**src/rtl/counter_sched_pkg.sv**
```systemverilog
// -----------------------------------------------------------------------------
// counter_sched_pkg
//   Shared types and helpers for the counter scheduler.
//   - sched_state_t : FSM states of the job sequencer
//   - id_width()    : width of a requester index for a given requester count
// -----------------------------------------------------------------------------
package counter_sched_pkg;

  typedef enum logic [1:0] {
    S_IDLE = 2'd0,
    S_LOAD = 2'd1,
    S_RUN  = 2'd2,
    S_DONE = 2'd3
  } sched_state_t;

  // Index width for n requesters. A single-bit index is kept as a floor so
  // that port and register widths never collapse to zero.
  function automatic int id_width(input int n);
    return (n > 1) ? $clog2(n) : 1;
  endfunction

endpackage : counter_sched_pkg

```
**src/rtl/counter_scheduler_rr_arbiter.sv**
```systemverilog
// -----------------------------------------------------------------------------
// rr_arbiter
//   Combinational round-robin pick. The search starts at i_last+1 and wraps,
//   so the most recent winner has the lowest priority.
//
//   Ports
//     i_req    : per-requester request vector
//     i_last   : index of the previous winner
//     o_onehot : one-hot winner (all zero when nothing is requested)
//     o_idx    : binary winner index (0 when nothing is requested)
//     o_valid  : at least one request is present
// -----------------------------------------------------------------------------
module rr_arbiter
  import counter_sched_pkg::*;
#(
  parameter  int NUM_REQ = 4,
  localparam int ID_W    = id_width(NUM_REQ)
) (
  input  logic [NUM_REQ-1:0] i_req,
  input  logic [ID_W-1:0]    i_last,
  output logic [NUM_REQ-1:0] o_onehot,
  output logic [ID_W-1:0]    o_idx,
  output logic               o_valid
);

  logic [ID_W-1:0] w_cand;

  // NOTE: every output of a combinational block is given a default before any
  // conditional assignment; a path that leaves one unassigned infers a latch.
  always_comb begin
    o_onehot = '0;
    o_idx    = '0;
    o_valid  = 1'b0;
    w_cand   = '0;
    // Offsets 1..NUM_REQ visit every requester once, the previous winner last.
    for (int off = 1; off <= NUM_REQ; off++) begin
      w_cand = ID_W'((int'(i_last) + off) % NUM_REQ);
      if (!o_valid && i_req[w_cand]) begin
        o_valid = 1'b1;
        o_idx   = w_cand;
      end
    end
    if (o_valid) begin
      o_onehot[o_idx] = 1'b1;
    end
  end

endmodule : rr_arbiter

```
**src/rtl/counter_scheduler.sv**
```systemverilog
// -----------------------------------------------------------------------------
// counter_scheduler
//   Shares one up/down counter among NUM_REQ requesters. A round-robin arbiter
//   picks one job at a time; the job loads the counter, steps it len times in
//   its requested direction and reports completion with a one-cycle done pulse.
//
//   Ports
//     clk      : clock, rising edge
//     reset    : asynchronous active-low reset
//     req      : per-requester job request (level)
//     req_init : packed start values, requester i at [i*WIDTH +: WIDTH]
//     req_dir  : per-requester direction, 1 = up, 0 = down
//     req_len  : packed step counts, requester i at [i*LEN_W +: LEN_W]
//     abort    : end the current job early (honoured in LOAD and RUN)
//     grant    : one-hot acknowledge, high for the LOAD cycle only
//     busy     : a job is in progress
//     count    : live counter value
//     done     : one-cycle job-complete pulse
//     done_id  : index of the finished job
//     aborted  : qualifies done, the job ended through abort
// -----------------------------------------------------------------------------
module counter_scheduler
  import counter_sched_pkg::*;
#(
  parameter  int WIDTH   = 4,
  parameter  int NUM_REQ = 4,
  parameter  int LEN_W   = 4,
  localparam int ID_W    = id_width(NUM_REQ)
) (
  input  logic                     clk,
  input  logic                     reset,
  input  logic [NUM_REQ-1:0]       req,
  input  logic [NUM_REQ*WIDTH-1:0] req_init,
  input  logic [NUM_REQ-1:0]       req_dir,
  input  logic [NUM_REQ*LEN_W-1:0] req_len,
  input  logic                     abort,
  output logic [NUM_REQ-1:0]       grant,
  output logic                     busy,
  output logic [WIDTH-1:0]         count,
  output logic                     done,
  output logic [ID_W-1:0]          done_id,
  output logic                     aborted
);

  sched_state_t r_state;
  sched_state_t w_next_state;

  logic [WIDTH-1:0] r_count;
  logic [LEN_W-1:0] r_remaining;
  logic [WIDTH-1:0] r_init;
  logic             r_dir;
  logic [LEN_W-1:0] r_len;
  logic [ID_W-1:0]  r_winner;
  logic [ID_W-1:0]  r_last_winner;
  logic             r_aborted;

  logic [NUM_REQ-1:0] w_arb_onehot;
  logic [ID_W-1:0]    w_arb_idx;
  logic               w_arb_valid;
  logic [WIDTH-1:0]   w_count_step;
  logic [WIDTH-1:0]   w_sel_init;
  logic [LEN_W-1:0]   w_sel_len;
  logic               w_sel_dir;

  rr_arbiter #(
    .NUM_REQ (NUM_REQ)
  ) u_arb (
    .i_req    (req),
    .i_last   (r_last_winner),
    .o_onehot (w_arb_onehot),
    .o_idx    (w_arb_idx),
    .o_valid  (w_arb_valid)
  );

  // Fields of the requester the arbiter is currently pointing at.
  assign w_sel_init = req_init[int'(w_arb_idx)*WIDTH +: WIDTH];
  assign w_sel_len  = req_len[int'(w_arb_idx)*LEN_W +: LEN_W];
  assign w_sel_dir  = req_dir[w_arb_idx];

  // Arithmetic wraps modulo 2^WIDTH by truncation.
  assign w_count_step = r_dir ? (r_count + WIDTH'(1)) : (r_count - WIDTH'(1));

  // ---------------------------------------------------------------------------
  // FSM state register
  // ---------------------------------------------------------------------------
  // NOTE: sequential state is written with non-blocking assignments so every
  // register samples pre-edge values, independent of statement order.
  always_ff @(posedge clk or negedge reset) begin
    if (!reset) begin
      r_state <= S_IDLE;
    end else begin
      r_state <= w_next_state;
    end
  end

  // ---------------------------------------------------------------------------
  // Next-state logic
  // ---------------------------------------------------------------------------
  always_comb begin
    w_next_state = r_state;
    unique case (r_state)
      S_IDLE: begin
        if (w_arb_valid) begin
          w_next_state = S_LOAD;
        end
      end
      S_LOAD: begin
        if (abort || (r_len == '0)) begin
          w_next_state = S_DONE;
        end else begin
          w_next_state = S_RUN;
        end
      end
      S_RUN: begin
        // Leave on the edge that takes remaining from 1 to 0.
        if (abort || (r_remaining == LEN_W'(1))) begin
          w_next_state = S_DONE;
        end
      end
      S_DONE: begin
        w_next_state = S_IDLE;
      end
      default: begin
        w_next_state = S_IDLE;
      end
    endcase
  end

  // ---------------------------------------------------------------------------
  // Job registers and counter datapath
  // ---------------------------------------------------------------------------
  always_ff @(posedge clk or negedge reset) begin
    if (!reset) begin
      r_count       <= '0;
      r_remaining   <= '0;
      r_init        <= '0;
      r_dir         <= 1'b0;
      r_len         <= '0;
      r_winner      <= '0;
      // Pointer at the last requester gives requester 0 first priority.
      r_last_winner <= ID_W'(NUM_REQ - 1);
      r_aborted     <= 1'b0;
    end else begin
      unique case (r_state)
        S_IDLE: begin
          // Job fields are captured here so later req changes cannot disturb
          // the job once it has been accepted.
          if (w_arb_valid) begin
            r_init    <= w_sel_init;
            r_dir     <= w_sel_dir;
            r_len     <= w_sel_len;
            r_winner  <= w_arb_idx;
            r_aborted <= 1'b0;
          end
        end
        S_LOAD: begin
          // The counter takes init even when the job is aborted here.
          r_count     <= r_init;
          r_remaining <= r_len;
          if (abort) begin
            r_aborted <= 1'b1;
          end
        end
        S_RUN: begin
          if (abort) begin
            r_aborted <= 1'b1;
          end else begin
            r_count     <= w_count_step;
            r_remaining <= r_remaining - LEN_W'(1);
          end
        end
        S_DONE: begin
          r_last_winner <= r_winner;
        end
        default: begin
        end
      endcase
    end
  end

  // ---------------------------------------------------------------------------
  // Outputs
  // ---------------------------------------------------------------------------
  always_comb begin
    grant = '0;
    if (r_state == S_LOAD) begin
      grant[r_winner] = 1'b1;
    end
  end

  assign busy    = (r_state != S_IDLE);
  assign done    = (r_state == S_DONE);
  assign done_id = r_winner;
  assign aborted = done & r_aborted;
  assign count   = r_count;

endmodule : counter_scheduler

```
**config.mk**
```make
export PLATFORM = ihp-sg13g2
export DESIGN_NAME = counter_scheduler
export DESIGN_NICKNAME = d
export VERILOG_FILES = /design/src/rtl/counter_sched_pkg.sv /design/src/rtl/counter_scheduler_rr_arbiter.sv /design/src/rtl/counter_scheduler.sv
export SDC_FILE = /design/constraint.sdc
export NUM_CORES = 1
export LEC_CHECK = 0
export BUFFER_PORTS_ARGS = -buffer_cell sg13g2_buf_4
export CAP_MARGIN = 20
export CORE_MARGIN = 20
export CORE_UTILIZATION = 35
export DETAILED_ROUTE_END_ITERATION = 8
export MAX_ROUTING_LAYER = Metal4
export PLACE_DENSITY = 0.56
export SLEW_MARGIN = 5
export SYNTH_ARGS = -nofsm -noshare
export SYNTH_HDL_FRONTEND = slang
export SYNTH_HIERARCHICAL = 1
export SYNTH_SLANG_ARGS = --single-unit
```
**constraint.sdc**
```tcl
create_clock -name clk -period 1.55 [get_ports clk]
set_clock_uncertainty 0.2 [all_clocks]
set_input_delay 0.2325 -clock clk [delete_from_list [all_inputs] [get_ports clk]]
set_output_delay 0.2325 -clock clk [all_outputs]
set_load 0.005 [all_outputs]
```
* Word level (Yosys, flattened, before mapping)
Index checks and enable logic that the tools add are counted.
** Storage, ports and cells
- Bits in registers :: 24
- Word-level logic and storage cells :: 86
- Output and inout bits :: 13
- Bits of input ports :: 43
** Cells by class
- Reductions and logical operators :: 19
- $add $sub $neg :: 7
- Equal/unequal tests :: 8
- Magnitude comparators :: 7
- Bitwise operators :: 1
- Multiplexer cells :: 33
- Shift operators :: 2
** Operators by type and width (count)
- indexed part select 16 x 5 -> 4 bit :: 2
- < comparator 2 x 3 -> 1 bit (second input constant) :: 6
- 2-to-1 mux 4 bit :: 4
- one-hot mux 4 bit (2 select lines) :: 2
- 2-to-1 mux 1 bit :: 13
- 2-to-1 mux 2 bit :: 6
- binary-select mux 1 bit (select 2 bit) :: 5
- one-hot mux 2 bit (4 select lines) :: 1
- subtractor 4 x 1 -> 4 bit (second input constant) :: 2
- AND reduction 2 bit :: 3
- nonzero test 2 bit :: 3
- adder 2 x 1 -> 2 bit (second input constant) :: 2
- adder 2 bit (second input constant) :: 2
- adder 4 x 1 -> 4 bit (second input constant) :: 1
- equality test 2 bit (second input constant) :: 2
- equality test 4 x 1 -> 1 bit (second input constant) :: 1
- logical AND 1 bit :: 4
- logical NOT 4 bit :: 1
- inequality test 2 x 1 -> 1 bit (second input constant) :: 2
- inequality test 2 bit (second input constant) :: 2
- logical NOT 1 bit :: 3
- AND reduction 3 bit :: 1
- demux 1 bit (select 2 bit) :: 1
- equality test 2 x 1 -> 1 bit (second input constant) :: 1
- 6 further kinds :: 7

* Longest topological paths before layout
Gate-level depths: netlist of the first run.
- Word-level depth :: 15
- Depth in mapped cells :: 8
- Depth with buffers taken out :: 6

* Hierarchy
Netlist of the first run, hierarchy kept.
** By module, submodules not included
- counter_scheduler :: times used 1, area each 2649.0 um^2, cells an instance 128, seq. area each 1175.7 um^2
- rr_arbiter :: times used 1, area each 359.2 um^2, cells an instance 34, seq. area each 0.0 um^2

* Worst setup path after synthesis of the first run
OpenSTA, ideal clock, no wires.
- Path type :: input port to flip-flop
- From :: input port req[1]
- To :: register r_dir
- Data required time :: 1.228 ns
- Library setup time :: 0.122 ns
- Stages on the path :: 7
- Buffers on the path :: 2
- Arrival :: 1.028 ns
- Path slack :: 0.200 ns
- Path through :: buf_8 > nor2b_1 > a21oi_1 > o21ai_1 > buf_8 > mux4_1 > mux2_1
** Between the ends
- Longest elaborated chain between the ends :: 14
- Elaborated cells between the ends (all ways) :: 25
- Those cells by class :: mux (18); reduce/logical (7)
** Ends and longest elaborated chain
- from (decl) :: RTL line counter_scheduler.sv:32 : input logic [NUM_REQ-1:0] req,
- binary-select mux 1 bit (select 2 bit) :: RTL line counter_scheduler_rr_arbiter.sv:38 : if (!o_valid && i_req[w_cand]) begin
- 2-to-1 mux 1 bit (implied by the code) :: RTL line counter_scheduler_rr_arbiter.sv:38
- 2-to-1 mux 1 bit :: RTL line counter_scheduler_rr_arbiter.sv:38
- logical NOT 1 bit :: RTL line counter_scheduler_rr_arbiter.sv:38
- logical AND 1 bit :: RTL line counter_scheduler_rr_arbiter.sv:38
- 2-to-1 mux 1 bit :: RTL line counter_scheduler_rr_arbiter.sv:38
- logical NOT 1 bit :: RTL line counter_scheduler_rr_arbiter.sv:38
- logical AND 1 bit :: RTL line counter_scheduler_rr_arbiter.sv:38
- 2-to-1 mux 1 bit :: RTL line counter_scheduler_rr_arbiter.sv:38
- logical NOT 1 bit :: RTL line counter_scheduler_rr_arbiter.sv:38
- logical AND 1 bit :: RTL line counter_scheduler_rr_arbiter.sv:38
- 2-to-1 mux 2 bit (*) :: RTL line counter_scheduler_rr_arbiter.sv:38
- via w_arb_idx[0] :: RTL line counter_scheduler.sv:58 : logic [ID_W-1:0] w_arb_idx;
- binary-select mux 1 bit (select 2 bit) (*) :: RTL line counter_scheduler.sv:78 : assign w_sel_dir = req_dir[w_arb_idx];
- 2-to-1 mux 1 bit (implied by the code) (*) :: RTL line counter_scheduler.sv:78
- to (signal assigned) :: RTL line counter_scheduler.sv:150 : r_dir <= w_sel_dir;
- to (decl) :: RTL line counter_scheduler.sv:51 : logic r_dir;
Mark *: on every way through the listed nets, which the timed path passes. The rest lies on a longest branch. The select of a mux whose other input is x is not followed.
A chain may end at the register's enable or synchronous reset.

* Worst setup path after layout of the first run
- From :: register r_state[1]
- To :: output port aborted
** Between the ends
- Longest elaborated chain between the ends :: 2
** Ends and longest elaborated chain
- from (decl) :: RTL line counter_scheduler.sv:45 : sched_state_t r_state;
- from (signal assigned) :: RTL line counter_scheduler.sv:92 : r_state <= w_next_state;
- equality test 2 bit :: RTL line counter_scheduler.sv:192 : assign done = (r_state == S_DONE);
- AND 1 bit :: RTL line counter_scheduler.sv:194 : assign aborted = done & r_aborted;
- to (decl) :: RTL line counter_scheduler.sv:42 : output logic aborted
No other way between the ends.

==> results of run 1 <==
[worst min-delay path by stage]
| stage | end | cells after the start |
|---|---|---|
| 4_1_cts | r_aborted$_DFFE_PN0P_ | 3 |
| 3_3_place_gp | r_last_winner[0]$_DFFE_PN1P_ | 2 |
| 6_report | r_aborted$_DFFE_PN0P_ | 3 |
| 2_1_floorplan | r_last_winner[0]$_DFFE_PN1P_ | 2 |
| 3_5_place_dp | r_last_winner[0]$_DFFE_PN1P_ | 2 |
| 5_1_grt | count[1]$_DFFE_PN0P_ | 1 |
[stage by stage]
step                power, W  area, µm²  worst slack, ns
global placement     0.00280       3580            0.113
finish               0.00304       3650            0.127
floorplan            0.00252       2850            0.208
CTS                  0.00308       3650           0.0975
global route         0.00325       3650          0.00510
detailed placement   0.00284       3580           0.0812
[report_power, final]
group          switching [W]  internal [W]
combinational       0.000485      0.000815
sequential          0.000213       0.00129
clock               0.000117      0.000119
[registers in the layout (all words and copies together), names as in the netlist]
name	cells
count	4
r_len	4
r_last_winner	2
r_dir	1
done_id	2
r_remaining	4
r_aborted	1
r_state	2
r_init	4
[final cells by class]
type | count | share of cell area
clock buffer | 5 | 0.0199
inverter | 11 | 0.0164
multi-input combinational | 100 | 0.390
sequential | 24 | 0.322
timing repair buffer | 69 | 0.252
[cells in the final DEF, fill, tap and decap left out, drive strengths merged]
cell     n
mux2    19
nor4     4
o21ai   13
xnor2    6
or4      2
and2     1
inv     11
nand2b   2
nor3     1
a221oi   2
buf     74
xor2     3
nor2    10
nor2b    2
and3     1
nand4    1
nand3    1
a22oi    2
dfrbpq  24
nand2   13
a21oi    7
or3      1
mux4     9
[critical path, cell delays in order (launching register included)]
cell and delay (ns):
dfrbpq_1 0.25, buf_1 0.14, nand2_1 0.16, inv_1 0.08, and2_1 0.10, buf_4 0.08
[routing by layer]
| metal | up-vias | global-route usage | share of wire |
|---|---|---|---|
| Metal3 | 20 | 0.0724 | 0.43 |
| Metal4 | 0 | 0 | 0.018 |
| Metal1 | 674 | - | - |
| Metal5 | - | - | 0 |
| Metal2 | 503 | 0.119 | 0.55 |
==> flow_summary.yaml, run 1 <==
clock_network:
  tritoncts: "built"
  numCtsBuffers: 5
  htree_levels: 2
  cts_resized: 0
  holdBufCountCts: 0
  cts.sinks: 24
  path_clk_slew_ns: 0.04
  cts-root-buf: "buf_4"
  post-cts-setup-buffers: 0
  cts_max_path_buffers: 2
  clkLatencyLatePin_ns: 0.19
grt:
  grt_pass1_wl_um: 8730
  grt_antenna_before_repair: 0
  track_usage: 0.0647
  grt_pass1_vias: 1371
  gr-total-overflow: 0
  grt_max_degree: 9
flow_run:
  maxCapViolCount: 0
timing:
  worstMarginPinSlew_ns: 0.206
  min_period_ns: 1.42
  rsz0062_at_grt: "no"
  slew_headroom: 0.918
  slew_violations: 0
  drv_fanout: 0
  final-setup-viol-count: 0
  period_share: 0.918
  max_clock_freq_mhz: 703
  finalHoldViolations: 0
  timing.hold.ws_ns: 0.0294
  setup_tns_ns: 0
setup_path:
  crit_required_ns: 1.12
  r2r-start: "r_last_winner[1]$_DFFE_PN1P_"
  critPathKind: "flop to output port"
  setup.worst_path.start_class: "flop"
  r2r_slack_ns: 0.13
  reg2reg_to: "r_dir$_DFFE_PN0P_"
  cp-startpoint: "r_state[1]$_DFFE_PN0P_"
  endpoint_kind: "output port"
  crit_end: "aborted"
  reg2regPathDepth: 7
  crit_arrival_ns: 0.99
  crit_fanout: 6
synth:
  syn_inst: 145
  synth_area_per_cell_um2: 19.6
  synth.cell_area_um2: 2850
  yosysWarnings: 4
  syn-num-nets: 188
cells_and_area:
  nets: 254
  seqCellArea_um2: 1180
  final_layout_size_suffix_gt1_frac: 0.335
  antennaDiodeCount: 0
  layoutNonFillerInstCount: 209
  n_fill_cell: 473
  final_util: 0.468
  syn2layout_area_growth_pct: 28.3
  multi_input_area_um2: 1420
placement:
  dp_cells: 204
  place.gp.congestion: 0.708
  port_buffers: 55
  hpwlAfterDp_um: 4710
outcome:
  status: "complete, no violations"
detailed_routing:
  dr_total_vias: 1197
  via_per_inst: 5.73
  drc: 0
  wl_metal3_um: 2350
  wl_metal4_um: 99
  metal2_length_um: 3040
  drt-initial-drc-count: 44
  firstDrtPassIters: 4
  totalWireLength_um: 5490
  drtAntennaViolNets: 0
  wl_per_cell_um: 26.3
floorplan:
  tap_cells: 0
  die_h_um: 130
  initial_core_util: 0.365
  rows: 23
  die_x_um: 130
  dieArea_um2: 16900
  io_pins: 56
  core_region_area_um2: 7800
power:
  power_density_nw_per_um2: 832
  p_leak_nw: 283
  ir_drop_uv: 5610
worst_hold_path:
  min_path_type: "input port to flop"
  min_from: "abort"
No activity file was read; power rests on OpenSTA's default activity.
==> run 2, diff against run 1 <==
PLACE_DENSITY = 0.55   (was 0.56)
SYNTH_HIERARCHICAL = unset   (was 1)
==> flow_summary.yaml, run 2 <==
outcome:
  status: "complete, no violations"
cells_and_area:
  multi_input_area_um2: 2110
  layoutNonFillerInstCount: 344
  n_fill_cell: 602
  most-common-layout-cells: "63 x buf_4, 43 x o21ai_1, 31 x buf_1, 27 x nand2_1, 24 x dfrbpq_1"
  nets: 389
  final_layout_size_suffix_gt1_frac: 0.209
  antennaDiodeCount: 0
  seqCellArea_um2: 1180
  design_area_um2: 4550
  layout.cells.most_common: "buf_4"
  syn2layout_area_growth_pct: 27.8
clock_network:
  numCtsBuffers: 5
  holdBufCountCts: 0
  clkLatencyLatePin_ns: 0.19
  htree_levels: 2
  path_clk_slew_ns: 0.05
  cts-root-buf: "buf_4"
  cts_max_path_buffers: 2
  tritoncts: "built"
  cts.sinks: 24
  post-cts-setup-buffers: 0
setup_path:
  endpoint_kind: "flop"
  crit_fanout: 7
  reg2reg_to: "r_dir$_DFFE_PN0P_"
  r2r_slack_ns: 0.11
  critPathKind: "flop to flop"
  setup.worst_path.start_class: "flop"
  reg2regPathDepth: 7
  crit_required_ns: 1.42
  crit_arrival_ns: 1.31
  r2r-start: "r_last_winner[0]$_DFFE_PN1P_"
worst_hold_path:
  min_path_type: "input port to flop"
  worstHoldPathCells: 3
  whs_endpoint: "r_aborted$_DFFE_PN0P_"
  min_from: "abort"
synth:
  syn-num-nets: 307
  yosysWarnings: 1
  synth_area_per_cell_um2: 13.5
  synth_common_cells: "43 x o21ai_1, 27 x nand2_1, 24 x dfrbpq_1"
  synthTopCellsByArea: "dfrbpq_1 33%, o21ai_1 11%, nand2_1 5.5%"
  netlist.area_leader.share: 0.330
  ys_ff_latch: 24
  synth-main-ff-cell: "dfrbpq_1"
  syn_inst: 264
  synth.cell_area_um2: 3560
  seq_area_frac_synth: 0.330
  synth.most_common_cell: "o21ai_1"
  synth_top_cell_by_area: "dfrbpq_1"
  ys_types: 32
floorplan:
  io_pins: 56
  die_h_um: 141
  core_region_area_um2: 9480
  tap_cells: 0
  initial_core_util: 0.376
  die_x_um: 141
  rows: 25
  dieArea_um2: 19800
grt:
  grt_antenna_before_repair: 0
  grt_max_degree: 9
  grt_pass1_wl_um: 13700
  track_usage: 0.0840
  grt_pass1_vias: 2211
  gr-total-overflow: 0
timing:
  final-setup-viol-count: 0
  drv_fanout: 0
  slew_headroom: 0.912
  min_period_ns: 1.44
  rsz0062_at_grt: "no"
  setup_tns_ns: 0
  period_share: 0.928
  slew_violations: 0
  worstMarginPinSlew_ns: 0.221
  max_clock_freq_mhz: 695
  finalHoldViolations: 0
detailed_routing:
  wl_per_cell_um: 24.5
  via_per_inst: 5.94
  drt-initial-drc-count: 59
  drtAntennaViolNets: 0
  totalWireLength_um: 8430
  firstDrtPassIters: 4
  dr_total_vias: 2045
  drc: 0
power:
  ir_drop_uv: 9900
  power_w: 0.00328
  p_leak_nw: 332
  power_density_nw_per_um2: 721
placement:
  place.gp.congestion: 0.672
  place_area_um2: 4480
  port_buffers: 55
  hpwlAfterDp_um: 6920
  dp_cells: 339
flow_run:
  maxCapViolCount: 0
-- run 2: changes by cell type in the layout (fill, tap and decap cells not counted), moves of 9 or more --
cell and delta:
and2_1 +12, mux2_1 -11, mux4_1 -9, nand3_1 +17, o21ai_1 +30, buf_1 +20
a21oi_1 +11, or3_1 +10, nand2_1 +15, nand4_1 +17
-- run 2: critical path: stages, from the launching register on --
cell and delay, ns:
dfrbpq_1 0.21, and2_1 0.13, or3_1 0.18, a22oi_1 0.12, buf_4 0.15, buf_1 0.11
nand4_1 0.14, nand4_1 0.07
-- run 2: per-stage QoR --
step / util / setup WS [ns] / hold WS (ns)
final: 0.480 / 0.111 / 0.0275
after global placement: 0.472 / 0.0323 / 0.101
after detailed placement: 0.472 / 0.0297 / 0.106
after CTS: 0.480 / 0.0914 / 0.0200
after global routing: 0.480 / 0.00146 / 0.0136
after floorplan: - / 0.162 / 0.0811
-- run 2: cell families (layout without fill, tap and decap cells) --
family	count (synthesis)	in the layout	synth area share
AOI/OAI and AO/OA	66	66	0.173
xor gates and xnor gates	10	10	0.0408
buffers and inverters	26	106	0.0779
DFF	24	24	0.330
muxes	7	7	0.0357
and+or+nand+nor	131	131	0.342
-- run 2: where the power goes --
part / internal (W) / switching, W
combinational: 0.000784 / 0.000749
sequential: 0.00128 / 0.000214
clock: 0.000119 / 0.000135
-- run 2: layer usage --
metal	wire, µm	GRT usage
Metal2	4180	0.142
Metal3	4090	0.103
Metal4	160	0
Metal5	0	-
-- run 2: final cells by class --
cell class / count / share of cell area
repair buffers: 94 / 0.254
clock buffers: 5 / 0.0159
multi-input cells: 214 / 0.463
inverters: 7 / 0.00877
flip-flops and latches: 24 / 0.258
-- run 2: worst max-delay path by stage --
stage / from / endpoint / slack (ns) / depth (start not counted)
2_1_floorplan: req[3] / r_dir$_DFFE_PN0P_ / 0.16 / 9
3_5_place_dp: req[1] / r_dir$_DFFE_PN0P_ / 0.03 / 8
5_1_grt: r_last_winner[0]$_DFFE_PN1P_ / r_dir$_DFFE_PN0P_ / 0.001 / 7
4_1_cts: r_state[0]$_DFFE_PN0P_ / grant[1] / 0.09 / 6
3_3_place_gp: req[1] / r_dir$_DFFE_PN0P_ / 0.03 / 7
6_report: r_last_winner[0]$_DFFE_PN1P_ / r_dir$_DFFE_PN0P_ / 0.11 / 7
-- run 2: repair_timing --
item | in CTS | in global routing
gates resized for setup | 0 | 1
setup endpoints to repair | 0 | 4
endpoints found under the hold margin | 0 | 0
==> run 3, diff against run 2 <==
MAX_ROUTING_LAYER = unset   (was Metal4)
==> flow_summary.yaml, run 3 (synthesized netlist as in run 2, its figures left out) <==
power:
  p_leak_nw: 332
  p_seq_frac: 0.455
  p_sw_frac: 0.335
  power_frac_comb: 0.467
  switchingPower_w: 0.00110
  intPower_w: 0.00218
  power_density_nw_per_um2: 722
  ir_drop_uv: 10000
  p_clk_frac: 0.078
setup_path:
  setup.worst_path.start_class: "flop"
  reg2regPathDepth: 7
  reg2reg_to: "r_dir$_DFFE_PN0P_"
  r2r-start: "r_last_winner[0]$_DFFE_PN1P_"
  crit_required_ns: 1.42
  endpoint_kind: "flop"
  crit_fanout: 7
  crit_arrival_ns: 1.31
  critPathKind: "flop to flop"
  r2r_slack_ns: 0.11
worst_hold_path:
  min_path_type: "input port to flop"
  worstHoldPathCells: 3
  whs_endpoint: "r_aborted$_DFFE_PN0P_"
  min_from: "abort"
detailed_routing:
  firstDrtPassIters: 4
  drc: 0
  metal2_length_um: 4260
  top_layer: "Metal4"
  wl_metal4_um: 110
  drtAntennaViolNets: 0
  via_per_inst: 5.99
  wl_metal3_um: 4110
  totalWireLength_um: 8470
  wl_per_cell_um: 24.6
  dr_total_vias: 2062
  drt-initial-drc-count: 76
clock_network:
  numCtsBuffers: 5
  post-cts-setup-buffers: 0
  cts.sinks: 24
  htree_levels: 2
  clkLatencyLatePin_ns: 0.19
  tritoncts: "built"
  cts_resized: 0
  cts_max_path_buffers: 2
  path_clk_slew_ns: 0.05
  holdBufCountCts: 0
  cts-root-buf: "buf_4"
flow_run:
  maxCapViolCount: 0
timing:
  final-setup-viol-count: 0
  max_clock_freq_mhz: 695
  rsz0062_at_grt: "no"
  min_period_ns: 1.44
  drv_fanout: 0
  worstMarginPinSlew_ns: 0.227
  period_share: 0.928
  slew_violations: 0
  finalHoldViolations: 0
  setup_tns_ns: 0
  slew_headroom: 0.909
  setup_slack_ns: 0.111
grt:
  grt_max_degree: 9
  grt_antenna_before_repair: 0
  grt_pass1_vias: 2208
  gr-total-overflow: 0
  track_usage: 0.0603
  grt_pass1_wl_um: 13600
floorplan:
  die_h_um: 141
  io_pins: 56
  die_x_um: 141
  rows: 25
  dieArea_um2: 19800
  core_region_area_um2: 9480
  initial_core_util: 0.376
  tap_cells: 0
cells_and_area:
  final_layout_size_suffix_gt1_frac: 0.209
  syn2layout_area_growth_pct: 27.8
  antennaDiodeCount: 0
  most-common-layout-cells: "63 x buf_4, 43 x o21ai_1, 31 x buf_1, 27 x nand2_1, 24 x dfrbpq_1"
  nets: 389
  layout.cells.most_common: "buf_4"
  n_fill_cell: 602
  final_util: 0.480
placement:
  pre_cts_ws_ns: 0.0297
  hpwlAfterDp_um: 6920
  port_buffers: 55
  place.gp.congestion: 0.541
outcome:
  status: "complete, no violations"
-- run 3: cell counts in the layout (fill, tap and decap cells not counted) --
Identical to the previous run, type by type.
-- run 3: critical path: stages, from the launching register on --
cell and delay, ns:
dfrbpq_1 0.21, and2_1 0.13, or3_1 0.18, a22oi_1 0.12, buf_4 0.15, buf_1 0.11
nand4_1 0.14, nand4_1 0.07
-- run 3: stage by stage --
stage	total power [W]	area, µm²	hold WS, ns	cells
after floorplan	0.00248	3560	0.0811	264
after global placement	0.00304	4480	0.101	339
after detailed placement	0.00305	4480	0.106	339
after CTS	0.00331	4550	0.0200	344
after global routing	0.00353	4550	0.0120	344
final	0.00329	4550	0.0264	344
-- run 3: routing by layer --
metal   vias up  GRT usage
Metal1     1114          -
Metal2      928      0.143
Metal3       20      0.103
Metal4        0          0
Metal5        -          0
-- run 3: how the worst max path moves through the flow --
stage / startpoint / end / slack [ns] / cells after the start
final: r_last_winner[0]$_DFFE_PN1P_ / r_dir$_DFFE_PN0P_ / 0.11 / 7
after global routing: r_state[0]$_DFFE_PN0P_ / grant[1] / 0.002 / 6
after CTS: r_state[0]$_DFFE_PN0P_ / grant[1] / 0.09 / 6
after detailed placement: req[1] / r_dir$_DFFE_PN0P_ / 0.03 / 8
after floorplan: req[3] / r_dir$_DFFE_PN0P_ / 0.16 / 9
after global placement: req[1] / r_dir$_DFFE_PN0P_ / 0.03 / 7
-- run 3: cell type report --
type,count,area [µm²],area share
Timing Repair Buffer,94,1160,0.254
Inverter,7,39.9,0.00877
Sequential cell,24,1180,0.258
Multi-Input combinational cell,214,2110,0.463
Clock buffer,5,72.6,0.0159
-- run 3: power by group through the flow --
| stage | combinational (W) | sequential [W] | clock [W] |
|---|---|---|---|
| after floorplan | 0.00105 | 0.00144 | 0 |
| after global placement | 0.00153 | 0.00151 | 0 |
| after detailed placement | 0.00153 | 0.00151 | 0 |
| after CTS | 0.00154 | 0.00150 | 0.000262 |
| after global routing | 0.00171 | 0.00153 | 0.000284 |
| final | 0.00153 | 0.00150 | 0.000255 |
